**src/rtl/video_timing_pkg.sv**
```systemverilog
// Shared timing defaults, derived frame totals and the pixel position payload
// used by the video timing generator and its users.
package video_timing_pkg;

  localparam int unsigned DEF_H_ACTIVE = 640;
  localparam int unsigned DEF_H_FRONT  = 16;
  localparam int unsigned DEF_H_SYNC   = 96;
  localparam int unsigned DEF_H_BACK   = 48;
  localparam int unsigned DEF_V_ACTIVE = 480;
  localparam int unsigned DEF_V_FRONT  = 10;
  localparam int unsigned DEF_V_SYNC   = 2;
  localparam int unsigned DEF_V_BACK   = 33;
  localparam int unsigned DEF_LEAD     = 2;
  localparam int unsigned DEF_XW       = 11;
  localparam int unsigned DEF_YW       = 10;

  typedef struct packed {
    logic [DEF_XW-1:0] x;
    logic [DEF_YW-1:0] y;
  } pos_t;

  function automatic int unsigned h_total(input int unsigned active, input int unsigned front,
                                          input int unsigned sync, input int unsigned back);
    return active + front + sync + back;
  endfunction

  function automatic int unsigned v_total(input int unsigned active, input int unsigned front,
                                          input int unsigned sync, input int unsigned back);
    return active + front + sync + back;
  endfunction

endpackage

```
**src/rtl/video_pos_counter.sv**
```systemverilog
// Wrapping horizontal/vertical position counter. While disabled it sits at its
// load position so the next enabled cycle starts from there.
module video_pos_counter
  import video_timing_pkg::*;
#(
  parameter int unsigned H_TOTAL = 800,
  parameter int unsigned V_TOTAL = 525,
  parameter int unsigned XW      = DEF_XW,
  parameter int unsigned YW      = DEF_YW,
  parameter int unsigned H_LOAD  = 0,
  parameter int unsigned V_LOAD  = 0
) (
  input  logic          vga_clk,
  input  logic          reset,
  input  logic          en_i,
  output logic [XW-1:0] h_o,
  output logic [YW-1:0] v_o
);

  logic [XW-1:0] h_q, h_d;
  logic [YW-1:0] v_q, v_d;

  always_comb begin
    h_d = h_q;
    v_d = v_q;
    if (!en_i) begin
      h_d = XW'(H_LOAD);
      v_d = YW'(V_LOAD);
    end else if (h_q == XW'(H_TOTAL - 1)) begin
      h_d = '0;
      v_d = (v_q == YW'(V_TOTAL - 1)) ? '0 : v_q + YW'(1);
    end else begin
      h_d = h_q + XW'(1);
    end
  end

  always_ff @(posedge vga_clk or posedge reset) begin
    if (reset) begin
      h_q <= XW'(H_LOAD);
      v_q <= YW'(V_LOAD);
    end else begin
      h_q <= h_d;
      v_q <= v_d;
    end
  end

  assign h_o = h_q;
  assign v_o = v_q;

endmodule

```
**src/rtl/video_timing_gen.sv**
```systemverilog
// Raster timing generator: syncs, data enable, pixel coordinates, frame/line
// events and a look-ahead fetch position running LEAD clocks ahead.
module video_timing_gen
  import video_timing_pkg::*;
#(
  parameter int unsigned H_ACTIVE = DEF_H_ACTIVE,
  parameter int unsigned H_FRONT  = DEF_H_FRONT,
  parameter int unsigned H_SYNC   = DEF_H_SYNC,
  parameter int unsigned H_BACK   = DEF_H_BACK,
  parameter int unsigned V_ACTIVE = DEF_V_ACTIVE,
  parameter int unsigned V_FRONT  = DEF_V_FRONT,
  parameter int unsigned V_SYNC   = DEF_V_SYNC,
  parameter int unsigned V_BACK   = DEF_V_BACK,
  parameter bit          HS_POL   = 1'b0,
  parameter bit          VS_POL   = 1'b0,
  parameter int unsigned LEAD     = DEF_LEAD,
  parameter int unsigned XW       = DEF_XW,
  parameter int unsigned YW       = DEF_YW
) (
  input  logic          vga_clk,
  input  logic          reset,
  input  logic          en,
  input  logic [YW-1:0] irq_line,
  output logic          hs,
  output logic          vs,
  output logic          de,
  output logic [XW-1:0] x,
  output logic [YW-1:0] y,
  output logic          sol,
  output logic          sof,
  output logic          line_irq,
  output logic [15:0]   frame_cnt,
  output logic          fetch_valid,
  output logic [XW-1:0] fetch_x,
  output logic [YW-1:0] fetch_y
);

  localparam int unsigned H_TOTAL  = h_total(H_ACTIVE, H_FRONT, H_SYNC, H_BACK);
  localparam int unsigned V_TOTAL  = v_total(V_ACTIVE, V_FRONT, V_SYNC, V_BACK);
  localparam int unsigned HS_START = H_ACTIVE + H_FRONT;
  localparam int unsigned HS_END   = HS_START + H_SYNC;
  localparam int unsigned VS_START = V_ACTIVE + V_FRONT;
  localparam int unsigned VS_END   = VS_START + V_SYNC;

  logic [XW-1:0] h, fh;
  logic [YW-1:0] v, fv;

  // Display position starts at (0,0); fetch position is the same raster LEAD ahead.
  video_pos_counter #(
    .H_TOTAL(H_TOTAL), .V_TOTAL(V_TOTAL), .XW(XW), .YW(YW), .H_LOAD(0), .V_LOAD(0)
  ) u_disp_pos (
    .vga_clk(vga_clk), .reset(reset), .en_i(en), .h_o(h), .v_o(v)
  );

  video_pos_counter #(
    .H_TOTAL(H_TOTAL), .V_TOTAL(V_TOTAL), .XW(XW), .YW(YW), .H_LOAD(LEAD), .V_LOAD(0)
  ) u_fetch_pos (
    .vga_clk(vga_clk), .reset(reset), .en_i(en), .h_o(fh), .v_o(fv)
  );

  logic          hs_q, hs_d, vs_q, vs_d, de_q, de_d;
  logic [XW-1:0] x_q, x_d, fx_q, fx_d;
  logic [YW-1:0] y_q, y_d, fy_q, fy_d;
  logic          sol_q, sol_d, sof_q, sof_d, lirq_q, lirq_d, fv_q, fv_d;
  logic [15:0]   frame_cnt_q, frame_cnt_d;

  logic disp_act, fetch_act;

  assign disp_act  = (h < XW'(H_ACTIVE)) && (v < YW'(V_ACTIVE));
  assign fetch_act = (fh < XW'(H_ACTIVE)) && (fv < YW'(V_ACTIVE));

  // Next output values decoded from the current counter state; idle when disabled.
  always_comb begin
    hs_d        = ~HS_POL;
    vs_d        = ~VS_POL;
    de_d        = 1'b0;
    x_d         = '0;
    y_d         = '0;
    sol_d       = 1'b0;
    sof_d       = 1'b0;
    lirq_d      = 1'b0;
    fv_d        = 1'b0;
    fx_d        = '0;
    fy_d        = '0;
    frame_cnt_d = frame_cnt_q;
    if (en) begin
      if ((h >= XW'(HS_START)) && (h < XW'(HS_END))) hs_d = HS_POL;
      if ((v >= YW'(VS_START)) && (v < YW'(VS_END))) vs_d = VS_POL;
      de_d   = disp_act;
      x_d    = disp_act ? h : '0;
      y_d    = disp_act ? v : '0;
      sol_d  = (h == '0) && (v < YW'(V_ACTIVE));
      sof_d  = (h == '0) && (v == '0);
      lirq_d = (h == XW'(H_ACTIVE)) && (v == irq_line);
      fv_d   = fetch_act;
      fx_d   = fetch_act ? fh : '0;
      fy_d   = fetch_act ? fv : '0;
      if (sof_d) frame_cnt_d = frame_cnt_q + 16'd1;
    end
  end

  always_ff @(posedge vga_clk or posedge reset) begin
    if (reset) begin
      hs_q        <= ~HS_POL;
      vs_q        <= ~VS_POL;
      de_q        <= 1'b0;
      x_q         <= '0;
      y_q         <= '0;
      sol_q       <= 1'b0;
      sof_q       <= 1'b0;
      lirq_q      <= 1'b0;
      fv_q        <= 1'b0;
      fx_q        <= '0;
      fy_q        <= '0;
      frame_cnt_q <= '0;
    end else begin
      hs_q        <= hs_d;
      vs_q        <= vs_d;
      de_q        <= de_d;
      x_q         <= x_d;
      y_q         <= y_d;
      sol_q       <= sol_d;
      sof_q       <= sof_d;
      lirq_q      <= lirq_d;
      fv_q        <= fv_d;
      fx_q        <= fx_d;
      fy_q        <= fy_d;
      frame_cnt_q <= frame_cnt_d;
    end
  end

  assign hs          = hs_q;
  assign vs          = vs_q;
  assign de          = de_q;
  assign x           = x_q;
  assign y           = y_q;
  assign sol         = sol_q;
  assign sof         = sof_q;
  assign line_irq    = lirq_q;
  assign frame_cnt   = frame_cnt_q;
  assign fetch_valid = fv_q;
  assign fetch_x     = fx_q;
  assign fetch_y     = fy_q;

endmodule

```
**config.mk**
```make
export PLATFORM = asap7
export DESIGN_NAME = video_timing_gen
export DESIGN_NICKNAME = d
export VERILOG_FILES = /design/src/rtl/video_timing_pkg.sv /design/src/rtl/video_pos_counter.sv /design/src/rtl/video_timing_gen.sv
export SDC_FILE = /design/constraint.sdc
export NUM_CORES = 1
export LEC_CHECK = 0
export ABC_AREA = 1
export BUFFER_PORTS_ARGS = -buffer_cell BUFx3_ASAP7_75t_R
export CORE_MARGIN = 1.2
export CORE_UTILIZATION = 53
export CORNER = BC
export DETAILED_ROUTE_END_ITERATION = 10
export PLACE_DENSITY = 0.76
export SETUP_SLACK_MARGIN = 30.0
export SYNTH_ARGS = -nofsm -noshare
export SYNTH_HDL_FRONTEND = slang
export SYNTH_SLANG_ARGS = --single-unit
```
**constraint.sdc**
```tcl
# times in ps, capacitances in fF
create_clock -name vga_clk -period 310 [get_ports vga_clk]
set_input_delay 62 -clock vga_clk [delete_from_list [all_inputs] [get_ports vga_clk]]
set_output_delay 62 -clock vga_clk [all_outputs]
set_load 2 [all_outputs]
```
# Word level (Yosys, flattened, before mapping)
# Index checks and enable logic that the tools add are counted.
[totals]
input_bits = 13
regBits = 107
out_inout_bits = 65
romBits = 0
latchBits = 0
memories = 0
mem_bits_rw = 0
[op_classes]
magnitude_cmp = 8
n_reduce_logical = 10
multipliers = 0
shifts = 0
n_eq_ne = 8
bitwise_logic = 0
div = 0
add_sub_neg = 5
muxes = 27
[op_table]
columns = ["operator", "n"]
rows = [
  ["10-bit 2-to-1 mux", 10],
  ["11-bit 2-to-1 mux", 8],
  ["11-bit by 10-bit == test with 1-bit output, second input constant", 3],
  ["11-bit by 10-bit less-than comparator with 1-bit output, second input constant", 3],
  ["10-bit by 9-bit less-than comparator with 1-bit output, second input constant", 3],
  ["11-bit by 1-bit adder with 11-bit output, second input constant", 2],
  ["10-bit by 1-bit adder with 10-bit output, second input constant", 2],
  ["10-bit == test, second input constant", 2],
  ["16-bit by 1-bit adder with 16-bit output, second input constant", 1],
  ["11-bit by 10-bit >= comparator with 1-bit output, second input constant", 1],
  ["11-bit logical NOT", 1],
  ["10-bit == test", 1],
  ["10-bit by 9-bit >= comparator with 1-bit output, second input constant", 1],
  ["10-bit logical NOT", 1],
  ["1-bit 2-to-1 mux", 9],
  ["1-bit logical AND", 7],
  ["2-bit by 1-bit inequality test with 1-bit output, second input constant", 2],
  ["2-bit AND reduction", 1],
]

# Longest topological paths before layout
# Gate-level depths: netlist of run 1.
[depth]
word_depth = 4
ltp_mapped = 9
ltp_nobuf = 7

# By module
# A second synthesis of run 1 with hierarchy kept.
[hier_totals]
hier_cells = 637
hier_area_um2 = 88.428
[by_module_without_submodules]
columns = ["mod", "seq_area_each_um2", "area_each_um2", "n_inst", "cells_each"]
rows = [
  ["video_timing_gen", 23.124, 47.837, 1, 328],
  ["video_pos_counter (u_disp_pos)", 7.961, 20.966, 1, 159],
  ["video_pos_counter (u_fetch_pos)", 7.961, 19.625, 1, 150],
]

# Worst setup path after synthesis of run 1
# OpenSTA, ideal clock, no wires.
[synth_timing]
kind = "reg-to-reg"
start = "register u_fetch_pos.h_q[0], in the netlist u_fetch_pos.h_o[0]"
end = "register u_fetch_pos.h_q[9], in the netlist u_fetch_pos.h_o[9]"
required_time_ps = 294.9
n_path_buf = 0
path_stages_with_launch = 8
setup_time_ps = 15.1
slack_ps = 122.9
t_arrival_ps = 172.0
cell_sequence = "DFFASRHQNx1 > NOR2x2 > NAND2x2 > NOR2x2 > NAND2x1 > AND2x4 > INVx1 > NOR3x1"
[synth_via]
elab_chain_cells = 3
elab_cells_between_ends = 4
cone_classes = "1 x add/sub; 1 x eq/ne; 2 x mux"
[synth_rtl]
columns = ["element", "line_no", "text"]
rows = [
  ["start, declared", "video_pos_counter.sv:20", "logic [XW-1:0] h_q, h_d;"],
  ["start signal, assigned", "video_pos_counter.sv:39", "h_q <= XW'(H_LOAD);"],
  ["11-bit by 1-bit adder with 11-bit output / 11-bit by 10-bit == test with 1-bit output (equally long branches)", "video_pos_counter.sv:33, video_pos_counter.sv:29", ""],
  ["11-bit 2-to-1 mux (*)", "video_pos_counter.sv:29", "end else if (h_q == XW'(H_TOTAL - 1)) begin"],
  ["11-bit 2-to-1 mux (*)", "video_pos_counter.sv:26", "if (!en_i) begin"],
  ["net u_fetch_pos.h_d[9]", "video_pos_counter.sv:20", ""],
]
# The timed path passes the listed nets; every way through them passes the cells marked *.
# A chain may end at the register's enable or synchronous reset.

# Final worst setup path of run 1
[layout_timing]
start = "register u_disp_pos.v_q[8], in the netlist u_disp_pos.v_o[8]"
end = "register x_q[2], in the netlist x[2]"
[layout_via]
elab_chain_cells = 4
[layout_rtl]
columns = ["element", "line_no", "text"]
rows = [
  ["start, declared", "video_pos_counter.sv:21", "logic [YW-1:0] v_q, v_d;"],
  ["start signal, assigned", "video_pos_counter.sv:40", "v_q <= YW'(V_LOAD);"],
  ["start signal, assigned", "video_pos_counter.sv:43", "v_q <= v_d;"],
  ["10-bit by 9-bit less-than comparator with 1-bit output", "video_timing_gen.sv:69", "assign disp_act = (h < XW'(H_ACTIVE)) && (v < YW'(V_ACTIVE));"],
  ["1-bit logical AND", "video_timing_gen.sv:69", ""],
  ["11-bit 2-to-1 mux", "video_timing_gen.sv:90", "x_d = disp_act ? h : '0;"],
  ["11-bit 2-to-1 mux", "video_timing_gen.sv:86", "if (en) begin"],
  ["net x_d[2]", "video_timing_gen.sv:62", "logic [XW-1:0] x_q, x_d, fx_q, fx_d;"],
  ["end signal, assigned", "video_timing_gen.sv:107", "x_q <= '0;"],
  ["end signal, assigned", "video_timing_gen.sv:120", "x_q <= x_d;"],
  ["end, declared", "video_timing_gen.sv:62", ""],
]
# The timed path passes the listed nets, and every way through them passes these cells.

==> out/summary.md, run 1 <==
The flow ran to the end, and the final reports show no timing, DRC or antenna violations. CTS placed an instance of BUFx4_ASAP7_75t_R at the clock tree root. After floorplanning, the core was sized to cover 150.2 µm². IR analysis of the VDD net gives a maximum drop of 2.714 mV.

The endpoint class of the critical path is a flip-flop. The total overflow left after global routing is 0. For the finished layout, the period the worst path requires is 225.5 ps. The via count of the first global-routing pass was 4921.

The tools report the detailed-route via count as 5111. The worst register-to-register path begins at u_disp_pos.v_o[8]. The final standard cell area without fillers was 95.89 µm². The run gives 0.5484 as the final weighted congestion in routability-driven placement.

In the global route stage, overall resource usage came out at 7.838%. Routed length on M3: 695 µm. The synthesized area per cell works out to 0.1432 µm².

From synthesis to final layout, the design area changed by 17.07%. The type of the most critical hold path was input port to flip-flop. The logs give 0 for the number of antenna-violating nets in the routed design and 54.52% for the initial core utilization.

The run gives 1362 µm as the routed wire length. The first global-routing pass estimated 2301 µm of wire. Number of buffers added on ports: 73. The count of endpoints failing hold in the final timing report is 0, and the chip width is 14.83 µm.

The tools report the antenna cell count as 0. Timing-limited maximum frequency: 4434 MHz. Once the clock tree was built, the resizer swapped 0 gates to a different size. Across the run, the number of max-cap violations was 0. Period utilization: 72.75%. Counting distinct cell types in the post-synthesis netlist gives 36.

Sorting the synthesized cells by area gives the leading types as DFFASRHQNx1_ASAP7_75t_R, NOR2x1_ASAP7_75t_R, OAI21x1_ASAP7_75t_R. The total number of yosys warnings was 1; the worst path arrival time was 261 ps. The H-tree depth is 3, and the share of layout cells above drive strength 1 is 25.40%. After filler insertion, the fill cell instance count of the layout stands at 832.

The tools report the launching element type of the critical path as a flip-flop. The post-synthesis register bit count was 103. Setup repair after global routing left no endpoint under its margin. In the synthesized netlist the dominant register cell turns out to be DFFASRHQNx1_ASAP7_75t_R.

The critical path starts at u_disp_pos.v_o[8]. For this design, the CTS-stage hold fixing added 0 buffers. TritonCTS built the clock tree. After detailed routing, the wire length on M2 is 516 µm. The share of the core filled with cells was 63.82%. The synthesized instance count was 572; the number of buffers on the longest clock path was 2.

Summing all flip-flop and latch instances after layout gives 39.05 µm². After detailed routing, the M4 layer carries 100 µm of wire. The headroom to the max-slew limit was 63.32%; the I/O pin count was 78. The later pin in the worst-skew pair is clocked with a latency of 50 ps.

The wire-length estimate of the detail-placed layout is 1047 µm. The largest total area in the synthesized netlist belongs to DFFASRHQNx1_ASAP7_75t_R. DRC marker count from the first detailed-route iteration: 67. Power per standard cell area: 8507 mW/mm². The summed negative setup slack over all endpoints is 0 ps, and the overall die height is 14.83 µm.

After detailed routing, the number of vias per cell comes to 6.099. For the area of the die, the log shows 220.0 µm². For this design the static power due to leakage is 46.47 nW. After synthesis, the most frequently instantiated cells are INVx1_ASAP7_75t_R, DFFASRHQNx1_ASAP7_75t_R, NOR2x1_ASAP7_75t_R.

For the worst setup path, the data required time is 346 ps. For the pin with the worst max-slew slack, the measured transition is 117.4 ps. The most frequently used cell type in the post-synthesis netlist was INVx1_ASAP7_75t_R.

The area fraction of the dominant cell type after synthesis is 47.67%. The setup skew after layout was 3.939 ps. The DRC violation count after routing came out at 0.

The count of final setup violators is 0, and the largest fanout on the critical path is 10. The worst setup path category is flip-flop to flip-flop. For the number of pins exceeding their max-slew limit in the final report, the log shows 0. The floorplan has 45 rows. For the mapped cell area, the log shows 81.91 µm².

The largest net degree at the start of global routing was 33; the post-CTS setup-driven buffer insertion count was 0. After synthesis, the share of flip-flops with an asynchronous set or reset is 100.0%. In this run, CTS created clock tree buffers numbering 9.

The number of nets at the end of the flow came out at 756. Counting every sink on the clock net gives 103. In this run the most critical hold path is launched from en.

The share of the Yosys chip area taken by registers is 47.67%. After detailed routing, the average wire length per cell comes to 1.625 µm. The first detailed-routing pass took 4 iterations.

Clock edge transition at the registers on the reported setup and hold paths: 21 ps. After detailed placement, the total cell area comes to 93.88 µm². Summing all multi-input logic gate instances after layout gives 35.36 µm².
layer usage:
metal	up-vias	global-route usage, %	part of all wire [%]
M7	-	0	0
M6	0	0	0
M5	0	2.725	3.7
M4	55	1.843	7.3
M3	250	16.03	51
M2	2841	17.63	38
M1	1965	-	-
flip-flops by register name (all words and copies together), names as in the netlist:
| name | cells |
|---|---|
| de | 1 |
| fetch_valid | 1 |
| fetch_x | 10 |
| fetch_y | 9 |
| frame_cnt | 16 |
| hs | 1 |
| line_irq | 1 |
| sof | 1 |
| sol | 1 |
| u_disp_pos.h_o | 11 |
| u_disp_pos.v_o | 10 |
| u_fetch_pos.h_o | 11 |
| u_fetch_pos.v_o | 10 |
| vs | 1 |
| x | 10 |
| y | 9 |
layout make-up:
class / instances / share of cell area [%]
tap: 90 / 2.737
timing repair buffer: 80 / 7.359
inverter: 115 / 5.337
tie: 107 / 4.881
clock buffer: 15 / 2.022
clock inverter: 1 / 0.07602
sequential: 103 / 40.72
multi-input combinational: 327 / 36.87
kinds of logic after synthesis:
family / share of synthesized area [%]
other cells: 0.1068
xor+xnor: 5.874
flops: 47.67
simple gates: 25.74
compound gates: 11.55
buf+inv: 9.060
where the power goes:
part / switching (mW) / internal [mW] / total, mW
Sequential: 0.0156 / 0.314 / 0.329
Clock: 0.160 / 0.159 / 0.319
Combinational: 0.101 / 0.0666 / 0.167
critical path, stage by stage (launching register included):
cell,delay [ps]
DFFASRHQNx1_ASAP7_75t_R,60
INVx1_ASAP7_75t_R,23
AND4x1_ASAP7_75t_R,27
OR4x1_ASAP7_75t_R,59
BUFx6f_ASAP7_75t_R,30
NOR2x1_ASAP7_75t_R,9
worst paths after layout:
kind,endpoint,slack [ps],cells after the start
min,u_fetch_pos.h_o[1],28,2
max,x[2],84,5
max in group asynchronous,line_irq,207,3
min in group asynchronous,frame_cnt[3],31,2
max reg2reg,x[2],84,5
min reg2reg,y[6],45,1
metrics by stage:
stage	setup WS [ps]	total power [mW]	hold slack, ps	std cells
after CTS	86.89	0.8200	25.28	838
after floorplan	110.0	0.4718	42.52	677
after global routing	80.23	0.8439	25.49	838
after global placement	65.77	0.5047	45.07	822
after detailed placement	61.48	0.5073	45.51	822
final	84.48	0.8158	27.59	838
placed cells by master (no fill, tap or decap):
master                   count
AND2x2_ASAP7_75t_R          34
AND2x4_ASAP7_75t_R           2
AND3x1_ASAP7_75t_R          13
AND4x1_ASAP7_75t_R           9
AND4x2_ASAP7_75t_R           1
AND5x1_ASAP7_75t_R           2
AO21x1_ASAP7_75t_R           9
AOI21x1_ASAP7_75t_R         12
AOI22x1_ASAP7_75t_R          2
BUFx12_ASAP7_75t_R           3
BUFx2_ASAP7_75t_R            2
BUFx3_ASAP7_75t_R           79
BUFx4_ASAP7_75t_R            9
BUFx6f_ASAP7_75t_R           1
BUFx8_ASAP7_75t_R            1
DFFASRHQNx1_ASAP7_75t_R    103
INVx1_ASAP7_75t_R          112
INVx2_ASAP7_75t_R            2
INVx3_ASAP7_75t_R            1
INVx5_ASAP7_75t_R            1
NAND2x1_ASAP7_75t_R         50
NAND2x2_ASAP7_75t_R          5
NAND3x1_ASAP7_75t_R          8
NAND3x2_ASAP7_75t_R          2
NOR2x1_ASAP7_75t_R          68
NOR2x2_ASAP7_75t_R           5
NOR3x1_ASAP7_75t_R           5
OA21x2_ASAP7_75t_R           7
OA22x2_ASAP7_75t_R           2
OAI21x1_ASAP7_75t_R         50
OAI22x1_ASAP7_75t_R          1
OR2x2_ASAP7_75t_R            3
OR3x1_ASAP7_75t_R            1
OR4x1_ASAP7_75t_R            6
TIEHIx1_ASAP7_75t_R        103
TIELOx1_ASAP7_75t_R          4
XNOR2x2_ASAP7_75t_R          2
XOR2x2_ASAP7_75t_R          28
Power figures use the tool's default switching activity.
==> run 2: changes to the inputs <==
--- a/config.mk
+++ b/config.mk
@@ -8,10 +8,10 @@
 export ABC_AREA = 1
 export BUFFER_PORTS_ARGS = -buffer_cell BUFx3_ASAP7_75t_R
 export CORE_MARGIN = 1.2
-export CORE_UTILIZATION = 53
+export CORE_UTILIZATION = 59
 export CORNER = BC
 export DETAILED_ROUTE_END_ITERATION = 10
-export PLACE_DENSITY = 0.76
+export PLACE_DENSITY = 0.8
 export SETUP_SLACK_MARGIN = 30.0
 export SYNTH_ARGS = -nofsm -noshare
 export SYNTH_HDL_FRONTEND = slang
==> constraint.sdc (replaced) <==
# times in ps, capacitances in fF
create_clock -name vga_clk -period 210 [get_ports vga_clk]
set_input_delay 42 -clock vga_clk [delete_from_list [all_inputs] [get_ports vga_clk]]
set_output_delay 42 -clock vga_clk [all_outputs]
set_load 2 [all_outputs]
==> out/summary.md, run 2 (synthesis gave the netlist of run 1 again) <==
Clock edge transition at the registers on the reported setup and hold paths: 23 ps (+2 ps). The logs give 39.7% (-0.7 points) for the sequential share of power and 103 (+54%) for the DRC marker count from the first detailed-route iteration. The number of buffers on the longest clock path is 2 (unchanged).

For the final-layout fill cell count, the log shows 666 (-20%). The count of standard-cell rows is 43 (-4.4%). The logs give 17.18 ps (-44.30 ps) for the pre-CTS worst setup slack and 0 (unchanged) for the count of final setup violators. Estimated wirelength of the detail-placed design: 1081 µm (+3.3%).

The endpoint of the lowest-slack register-to-register path is frame_cnt[6]. The average detailed-routed wire length per instance was 1.649 µm (+1.5%); the slew of the pin with the lowest slew margin was 77.68 ps (-39.68 ps). The tools report the total global routing track utilization as 9.364% (+1.5 points). Antenna cell count: 0 (unchanged).

The total CTS buffers is 9 (unchanged), and the largest fanout on the critical path is 3 (-7). The number of nets at the end of the flow was 826 (+9.3%). The area of the die is 201.1 µm² (-8.6%), and the largest net degree at the start of global routing is 43 (+30%).

TritonCTS built the clock tree. The number of buffers added on ports was 73 (unchanged); the overall die height was 14.18 µm (-4.4%). The run gives 0 (unchanged) as the number of antenna-violating nets in the routed design. Number of pins exceeding their max-slew limit in the final report: 0 (unchanged). The worst-case register-to-register setup slack is 33 ps (-51 ps). The min-delay analysis places its worst path in the category input port to asynchronous set/reset pin.

The run gives 1491 µm (+9.5%) as the routed wire length. The tree is rooted in a BUFx4_ASAP7_75t_R. The core area was 136.0 µm² (-9.5%); the leakage power summed over all cells was 56.11 nW (+21%). In this run the critical register-to-register path is launched from frame_cnt[0]. The worst path arrival time is 137 ps (-124 ps), and the length of the first detailed-routing pass in iterations is 4 (unchanged). First-pass GRT wire length: 2437 µm (+5.9%). The smallest setup slack after layout was 30.93 ps (-53.55 ps). The run gives 0 ps (unchanged) as the summed negative setup slack over all endpoints. The setup skew after layout was 3.636 ps (-0.3030 ps). The logic depth of the worst register-to-register path was 7 (+2); the timing-limited maximum frequency was 5584 MHz. The final weighted congestion in routability-driven placement was 0.5283 (-3.7%). The run gives 0.4367 mW (+58%) as the switching power summed over all nets. The critical path in this run is classified as flip-flop to output port. Setup repair after global routing could not meet its margin everywhere. The placed cell count is 836 (+1.7%), and the worst-case vdd ir drop is 4.527 mV (+67%).

The run gives 78 (unchanged) as the I/O pin count. The chip width came out at 14.18 µm (-4.4%). The post-detailed-route via-to-cell ratio is 6.136 (+0.61%), and the initial core utilization is 60.21% (+5.7 points).

The clock latency on the worst-skew pair is 50 ps (about the same). The internal power contribution was 0.7830 mW (+45%); the time the worst path needs with I/O delays and setup was 179.1 ps. The leading cell type in the layout, fill and taps excluded is BUFx3_ASAP7_75t_R.

The period utilization was 85.27%. The top cell types in the final layout, fill and taps aside, are BUFx3_ASAP7_75t_R, DFFASRHQNx1_ASAP7_75t_R, TIEHIx1_ASAP7_75t_R, INVx1_ASAP7_75t_R, NOR2x1_ASAP7_75t_R. The logs give 5271 (+7.1%) for the via count of the first global-routing pass and 3 (unchanged) for the H-tree depth. The required time reported for the critical path endpoint was 168 ps (-178 ps). The final cell count without fillers came out at 904 (+7.9%).

The tools report the endpoint class of the critical path as an output port. The logs give 0 (unchanged) for the total congestion overflow and 0 (unchanged) for the count of endpoints failing hold in the final timing report. The proportion of power drawn by combinational gates is 24.7% (+4.2 points). The share of layout cells above drive strength 1 was 34.23% (+8.8 points); the total number of clock tree sinks was 103 (unchanged). The launching element type of the critical path was a flip-flop. The switching share of power works out to 35.80% (+1.9 points). The DRC violation count after routing was 0 (unchanged).

The power per standard cell area was 11880 mW/mm² (+40%); the area growth from synthesis to layout was 25.33%. The max-cap violation count is 0 (unchanged). Headroom to the max-slew limit: 75.72% (+12 points). The detailed-route via count was 5547 (+8.5%); the part of the power in the clock network was 35.6% (-3.5 points). The flow ran to the end, and the final reports show no timing, DRC or antenna violations. The flip-flop count of the largest register, all copies and words added came out at 16 (unchanged).
run 2: changes by cell type in the layout (fill, tap and decap cells not counted), sizes merged:
| cell | previous run | this run |
|---|---|---|
| INV | 116 | 119 |
| BUF | 95 | 162 |
run 2: how the worst max path moves through the flow:
stage                      start           endpoint  slack [ps]  cells past startpoint
3_3_place_gp   u_disp_pos.h_o[0]  u_disp_pos.v_o[1]          24                      7
6_report            frame_cnt[2]       frame_cnt[2]          31                      3
3_5_place_dp   u_disp_pos.h_o[0]  u_disp_pos.v_o[1]          17                      7
4_1_cts        u_disp_pos.v_o[0]  u_disp_pos.v_o[6]          30                      6
5_1_grt             frame_cnt[2]       frame_cnt[2]          26                      3
2_1_floorplan  u_disp_pos.v_o[0]  u_disp_pos.v_o[6]          26                      6
run 2: area by class of cell:
class                   count  area (µm²)  share of cell area (%)
inverters                 115       5.293                   5.156
flip-flops and latches    103       39.05                   38.03
repair buffers            150       13.49                   13.14
tie cells                 107       4.680                   4.559
well taps                  86       2.508                   2.443
multi-input cells         327       35.87                   34.94
clock inverters             4      0.3208                  0.3125
clock buffers              12       1.458                   1.420
run 2: per-stage QoR:
stage	power (mW)	instance area (µm²)	hold WS, ps	util, %
after floorplan	0.6967	86.63	42.52	-
after global placement	0.7505	95.48	45.76	70.19
after detailed placement	0.7550	95.48	45.56	70.19
after CTS	1.203	100.8	0.3009	74.09
after global routing	1.260	102.7	10.45	75.46
final	1.220	102.7	13.18	75.46
run 2: critical path, stage by stage, from the launching register on:
cell and delay (ps):
DFFASRHQNx1_ASAP7_75t_R 46, BUFx3_ASAP7_75t_R 19, INVx3_ASAP7_75t_R 8, BUFx6f_ASAP7_75t_R 13
run 2: metal layers:
layer | wire length, µm | part of all wire (%) | track usage [%] | vias to the layer above
M6 | 0 | 0 | 0 | 0
M2 | 509 | 34 | 20.52 | 3080
M7 | 0 | 0 | 0 | -
M3 | 786 | 53 | 19.87 | 304
M5 | 54 | 3.6 | 3.063 | 0
M4 | 140 | 9.4 | 2.247 | 59
M1 | - | - | - | 2104
run 2: power groups by stage:
stage                     clock network [mW]  registers [mW]  logic (mW)
after global placement                     0           0.500       0.251
after CTS                              0.438           0.485       0.281
after global routing                   0.458           0.486       0.316
after detailed placement                   0           0.501       0.254
after floorplan                            0           0.499       0.198
final                                  0.434           0.484       0.302
run 2: what timing repair did:
item / 4_1_cts / 5_1_grt
gates cloned: 0 / 0
endpoints found under the setup margin: 78 / 61
gates resized for setup: 8 / 16
setup buffers: 37 / 14
hold buffers: 0 / 1
hold endpoints to repair: 0 / 9
pin swaps: 6 / 4
==> run 3: changes to the inputs <==
--- a/config.mk
+++ b/config.mk
@@ -7,11 +7,11 @@
 export LEC_CHECK = 0
 export ABC_AREA = 1
 export BUFFER_PORTS_ARGS = -buffer_cell BUFx3_ASAP7_75t_R
-export CORE_MARGIN = 1.2
-export CORE_UTILIZATION = 59
+export CORE_MARGIN = 2
+export CORE_UTILIZATION = 53
 export CORNER = BC
 export DETAILED_ROUTE_END_ITERATION = 10
-export PLACE_DENSITY = 0.8
+export PLACE_DENSITY = 0.76
 export SETUP_SLACK_MARGIN = 30.0
 export SYNTH_ARGS = -nofsm -noshare
 export SYNTH_HDL_FRONTEND = slang
==> constraint.sdc (replaced) <==
# times in ps, capacitances in fF
create_clock -name vga_clk -period 155 [get_ports vga_clk]
set_input_delay 31 -clock vga_clk [delete_from_list [all_inputs] [get_ports vga_clk]]
set_output_delay 31 -clock vga_clk [all_outputs]
set_load 2 [all_outputs]
==> out/summary.md, run 3 (synthesis gave the netlist of run 1 again) <==
The run finished, with violations left. The checks that failed: negative setup slack. Worst-case register-to-register setup slack: -21 ps (-54 ps).

The M2 usage is 16.43% (-4.1 points), and the max-cap violation count is 0 (unchanged). TritonCTS built the clock tree. The H-tree depth is 3 (unchanged). The first-pass GRT wire length was 2823 µm (+16%). Among cell families on the critical path, the largest total delay comes from simple AND/OR/NAND/NOR gates. The logs give 4.690 ps (-8.487 ps) for the final hold slack and 105 (+105) for the count of final setup violators. For the routed wire length, the log shows 1859 µm (+25%). The library cell used most frequently in the layout, excluding fill and tap cells, is BUFx3_ASAP7_75t_R. For the largest net degree at the start of global routing, the log shows 29 (-33%). The routed length on M3 is 1045 µm (+33%).

The critical path goes through AND2x2 > NAND3x1 > NOR2x2 > NAND2x2 > NOR2x2 > XOR2x2. The total global routing track utilization came out at 8.019% (-1.3 points). The overall die height works out to 16.43 µm (+16%).

The global routing's busiest layer was M3. The worst-case vdd ir drop is 5.446 mV (+20%), and the leakage power summed over all cells is 75.89 nW (+35%). The share of the core filled with cells came out at 78.51% (+3.0 points). The core area was 150.2 µm² (+10%); the logic depth of the worst register-to-register path was 6 (-1). The logs give 600 µm (+18%) for the M2 wire length and 106.5 µm² (+11%) for the total placed instance area. The critical path's largest stage delay was 51 ps (+5 ps). The startpoint identified for the worst register-to-register timing path is u_disp_pos.v_o[5]. The count of standard-cell rows came out at 45 (+4.7%). The cell type of the slowest stage on the worst timing path was DFFASRHQNx1_ASAP7_75t_R. The number of buffers on the longest clock path was 2 (unchanged); the clock edge transition at the registers on the reported setup and hold paths was 22 ps (about the same).

For the final standard cell area without fillers, the log shows 118.0 µm² (+15%). The area growth from synthesis to layout is 44.00%. The area of the die is 270.0 µm² (+34%), and the pre-CTS worst setup slack is -12.08 ps (-29.26 ps). The worst path arrival time was 212 ps (+75 ps); the time the worst path needs with I/O delays and setup was 175.6 ps. The logs give 0 (unchanged) for the antenna cell count and 37.3% (-2.4 points) for the sequential share of power. The power per standard cell area was 14820 mW/mm² (+25%). The chip width was 16.43 µm (+16%); the period utilization was 113.3%.

The tools report the summed negative setup slack over all endpoints as -1224 ps (-1224 ps). The M3 capacity usage during global routing is 18.32% (-1.5 points). The part of the power in the clock network came out at 29.9% (-5.7 points). The tools report the M4 routing resource usage after global routing as 1.783% (-0.46 points).

The tools report the detailed-route via count as 6245 (+13%). The total CTS buffers was 9 (unchanged); the estimated wirelength of the detail-placed design was 1274 µm (+18%). STA classifies the critical path endpoint as a flip-flop. The worst setup path category is flip-flop to flip-flop.

The post-detailed-route via-to-cell ratio is 6.057 (-1.3%), and the switching power summed over all nets is 0.6324 mW (+45%). Setup repair after global routing could not meet its margin everywhere. I/O pin count: 78 (unchanged). For the number of pins exceeding their max-slew limit in the final report, the log shows 0 (unchanged). The type of the most critical hold path was input port to asynchronous set/reset pin. The internal power contribution is 1.116 mW (+42%), and the final weighted congestion in routability-driven placement is 0.5516 (+4.4%). The count of endpoints failing hold in the final timing report came out at 0 (unchanged). The tools report the startpoint of the most critical setup path as u_disp_pos.v_o[5].

The largest fanout on the critical path was 4 (+1). The tools report the routed length on M4 as 168 µm (+20%). The library cells used most frequently in the layout, excluding fill and tap cells, are BUFx3_ASAP7_75t_R, DFFASRHQNx1_ASAP7_75t_R, TIEHIx1_ASAP7_75t_R, INVx1_ASAP7_75t_R. The DRC violation count after routing is 0 (unchanged), and the timing-limited maximum frequency is 5695 MHz. CTS placed an instance of BUFx4_ASAP7_75t_R at the clock tree root. The number of nets at the end of the flow was 950 (+15%). The total congestion overflow came out at 0 (unchanged). The tools report the worst setup path endpoint as frame_cnt[0]. The buffer and inverter count on the worst path is 0 (-3), and the clock latency on the worst-skew pair is 49 ps (about the same).

The flip-flop count of the largest register, all copies and words added is 16 (unchanged). The average detailed-routed wire length per instance came out at 1.803 µm (+9.3%). The headroom to the max-slew limit was 75.75% (about the same). The length of the first detailed-routing pass in iterations is 3 (-1), and the number of gates on the worst path with buffers counted is 6 (+3). The slew of the pin with the lowest slew margin is 77.60 ps (-0.08582 ps). Among the stages of the critical path, the cell type that occurs most often is NOR2x2_ASAP7_75t_R. The worst register-to-register path ends at frame_cnt[0].

The number of antenna-violating nets in the routed design is 0 (unchanged), and the number of buffers added on ports is 73 (unchanged). The switching share of power was 36.18% (+0.38 points); the initial core utilization was 54.52% (-5.7 points). The setup skew after layout came out at 3.303 ps (-0.3336 ps).

Smallest setup slack after layout: -20.59 ps (-51.53 ps). STA classifies the critical path startpoint as a flip-flop. The total number of clock tree sinks came out at 103 (unchanged).

The DRC marker count from the first detailed-route iteration is 146 (+42%), and the overall power consumption is 1.748 mW (+43%). The placed cell count is 935 (+12%). Share of layout cells above drive strength 1: 48.25% (+14 points). The required time reported for the critical path endpoint is 191 ps (+23 ps), and the proportion of power drawn by combinational gates is 32.9% (+8.2 points). The logs give 5875 (+11%) for the via count of the first global-routing pass and 1031 (+14%) for the final cell count without fillers.
## run 3: cell count changes in the layout (fill, tap and decap cells not counted), sizes merged
cell,delta
BUF,+123
## run 3: worst min-delay path by stage
stage / start / to / slack, ps
floorplan: u_fetch_pos.v_o[1] / u_fetch_pos.v_o[1] / 43
global placement: u_fetch_pos.v_o[4] / u_fetch_pos.v_o[4] / 46
detailed placement: reset / u_disp_pos.v_o[7] / 46
CTS: reset / u_disp_pos.v_o[7] / 4
global route: reset / u_disp_pos.v_o[8] / 4
finish: reset / u_disp_pos.v_o[8] / 5
## run 3: metal layers
layer,vias up,share of wire (%)
M1,2353,-
M6,0,0
M7,-,0
M5,0,2.4
M3,383,56
M4,54,9.0
M2,3455,32
## run 3: area by class of cell
cell class                 instances  area [µm²]
tap                               90       2.624
multi-input combinational        327       38.68
sequential                       103       39.05
clock inverter                     3      0.2333
timing repair buffer             273       25.68
inverter                         115       5.686
clock buffer                      12       1.239
tie                              107       4.680
fill                             646       32.29
timing repair inverter             1     0.08748
## run 3: repair_timing
item                                    CTS  global route
gates resized for setup                  47            29
endpoints found under the setup margin  159           159
endpoints found under the hold margin    17             0
hold buffers                              1             0
setup buffers                            54            22
pin swaps                                37            40
gates cloned                              1             3
## run 3: worst register-to-register path: cells and delay by family, from the launching register on
kind / cells / stage delay [ps]
xor+xnor: 1 / 28
flops: 1 / 51
simple gates: 5 / 83
## run 3: power groups by stage
stage               sequential (mW)  combinational, mW  clock, mW
finish                        0.652              0.574      0.522
global route                  0.653              0.594      0.552
global placement              0.674              0.412          0
CTS                           0.649              0.528      0.525
detailed placement            0.674              0.418          0
floorplan                     0.680              0.282          0
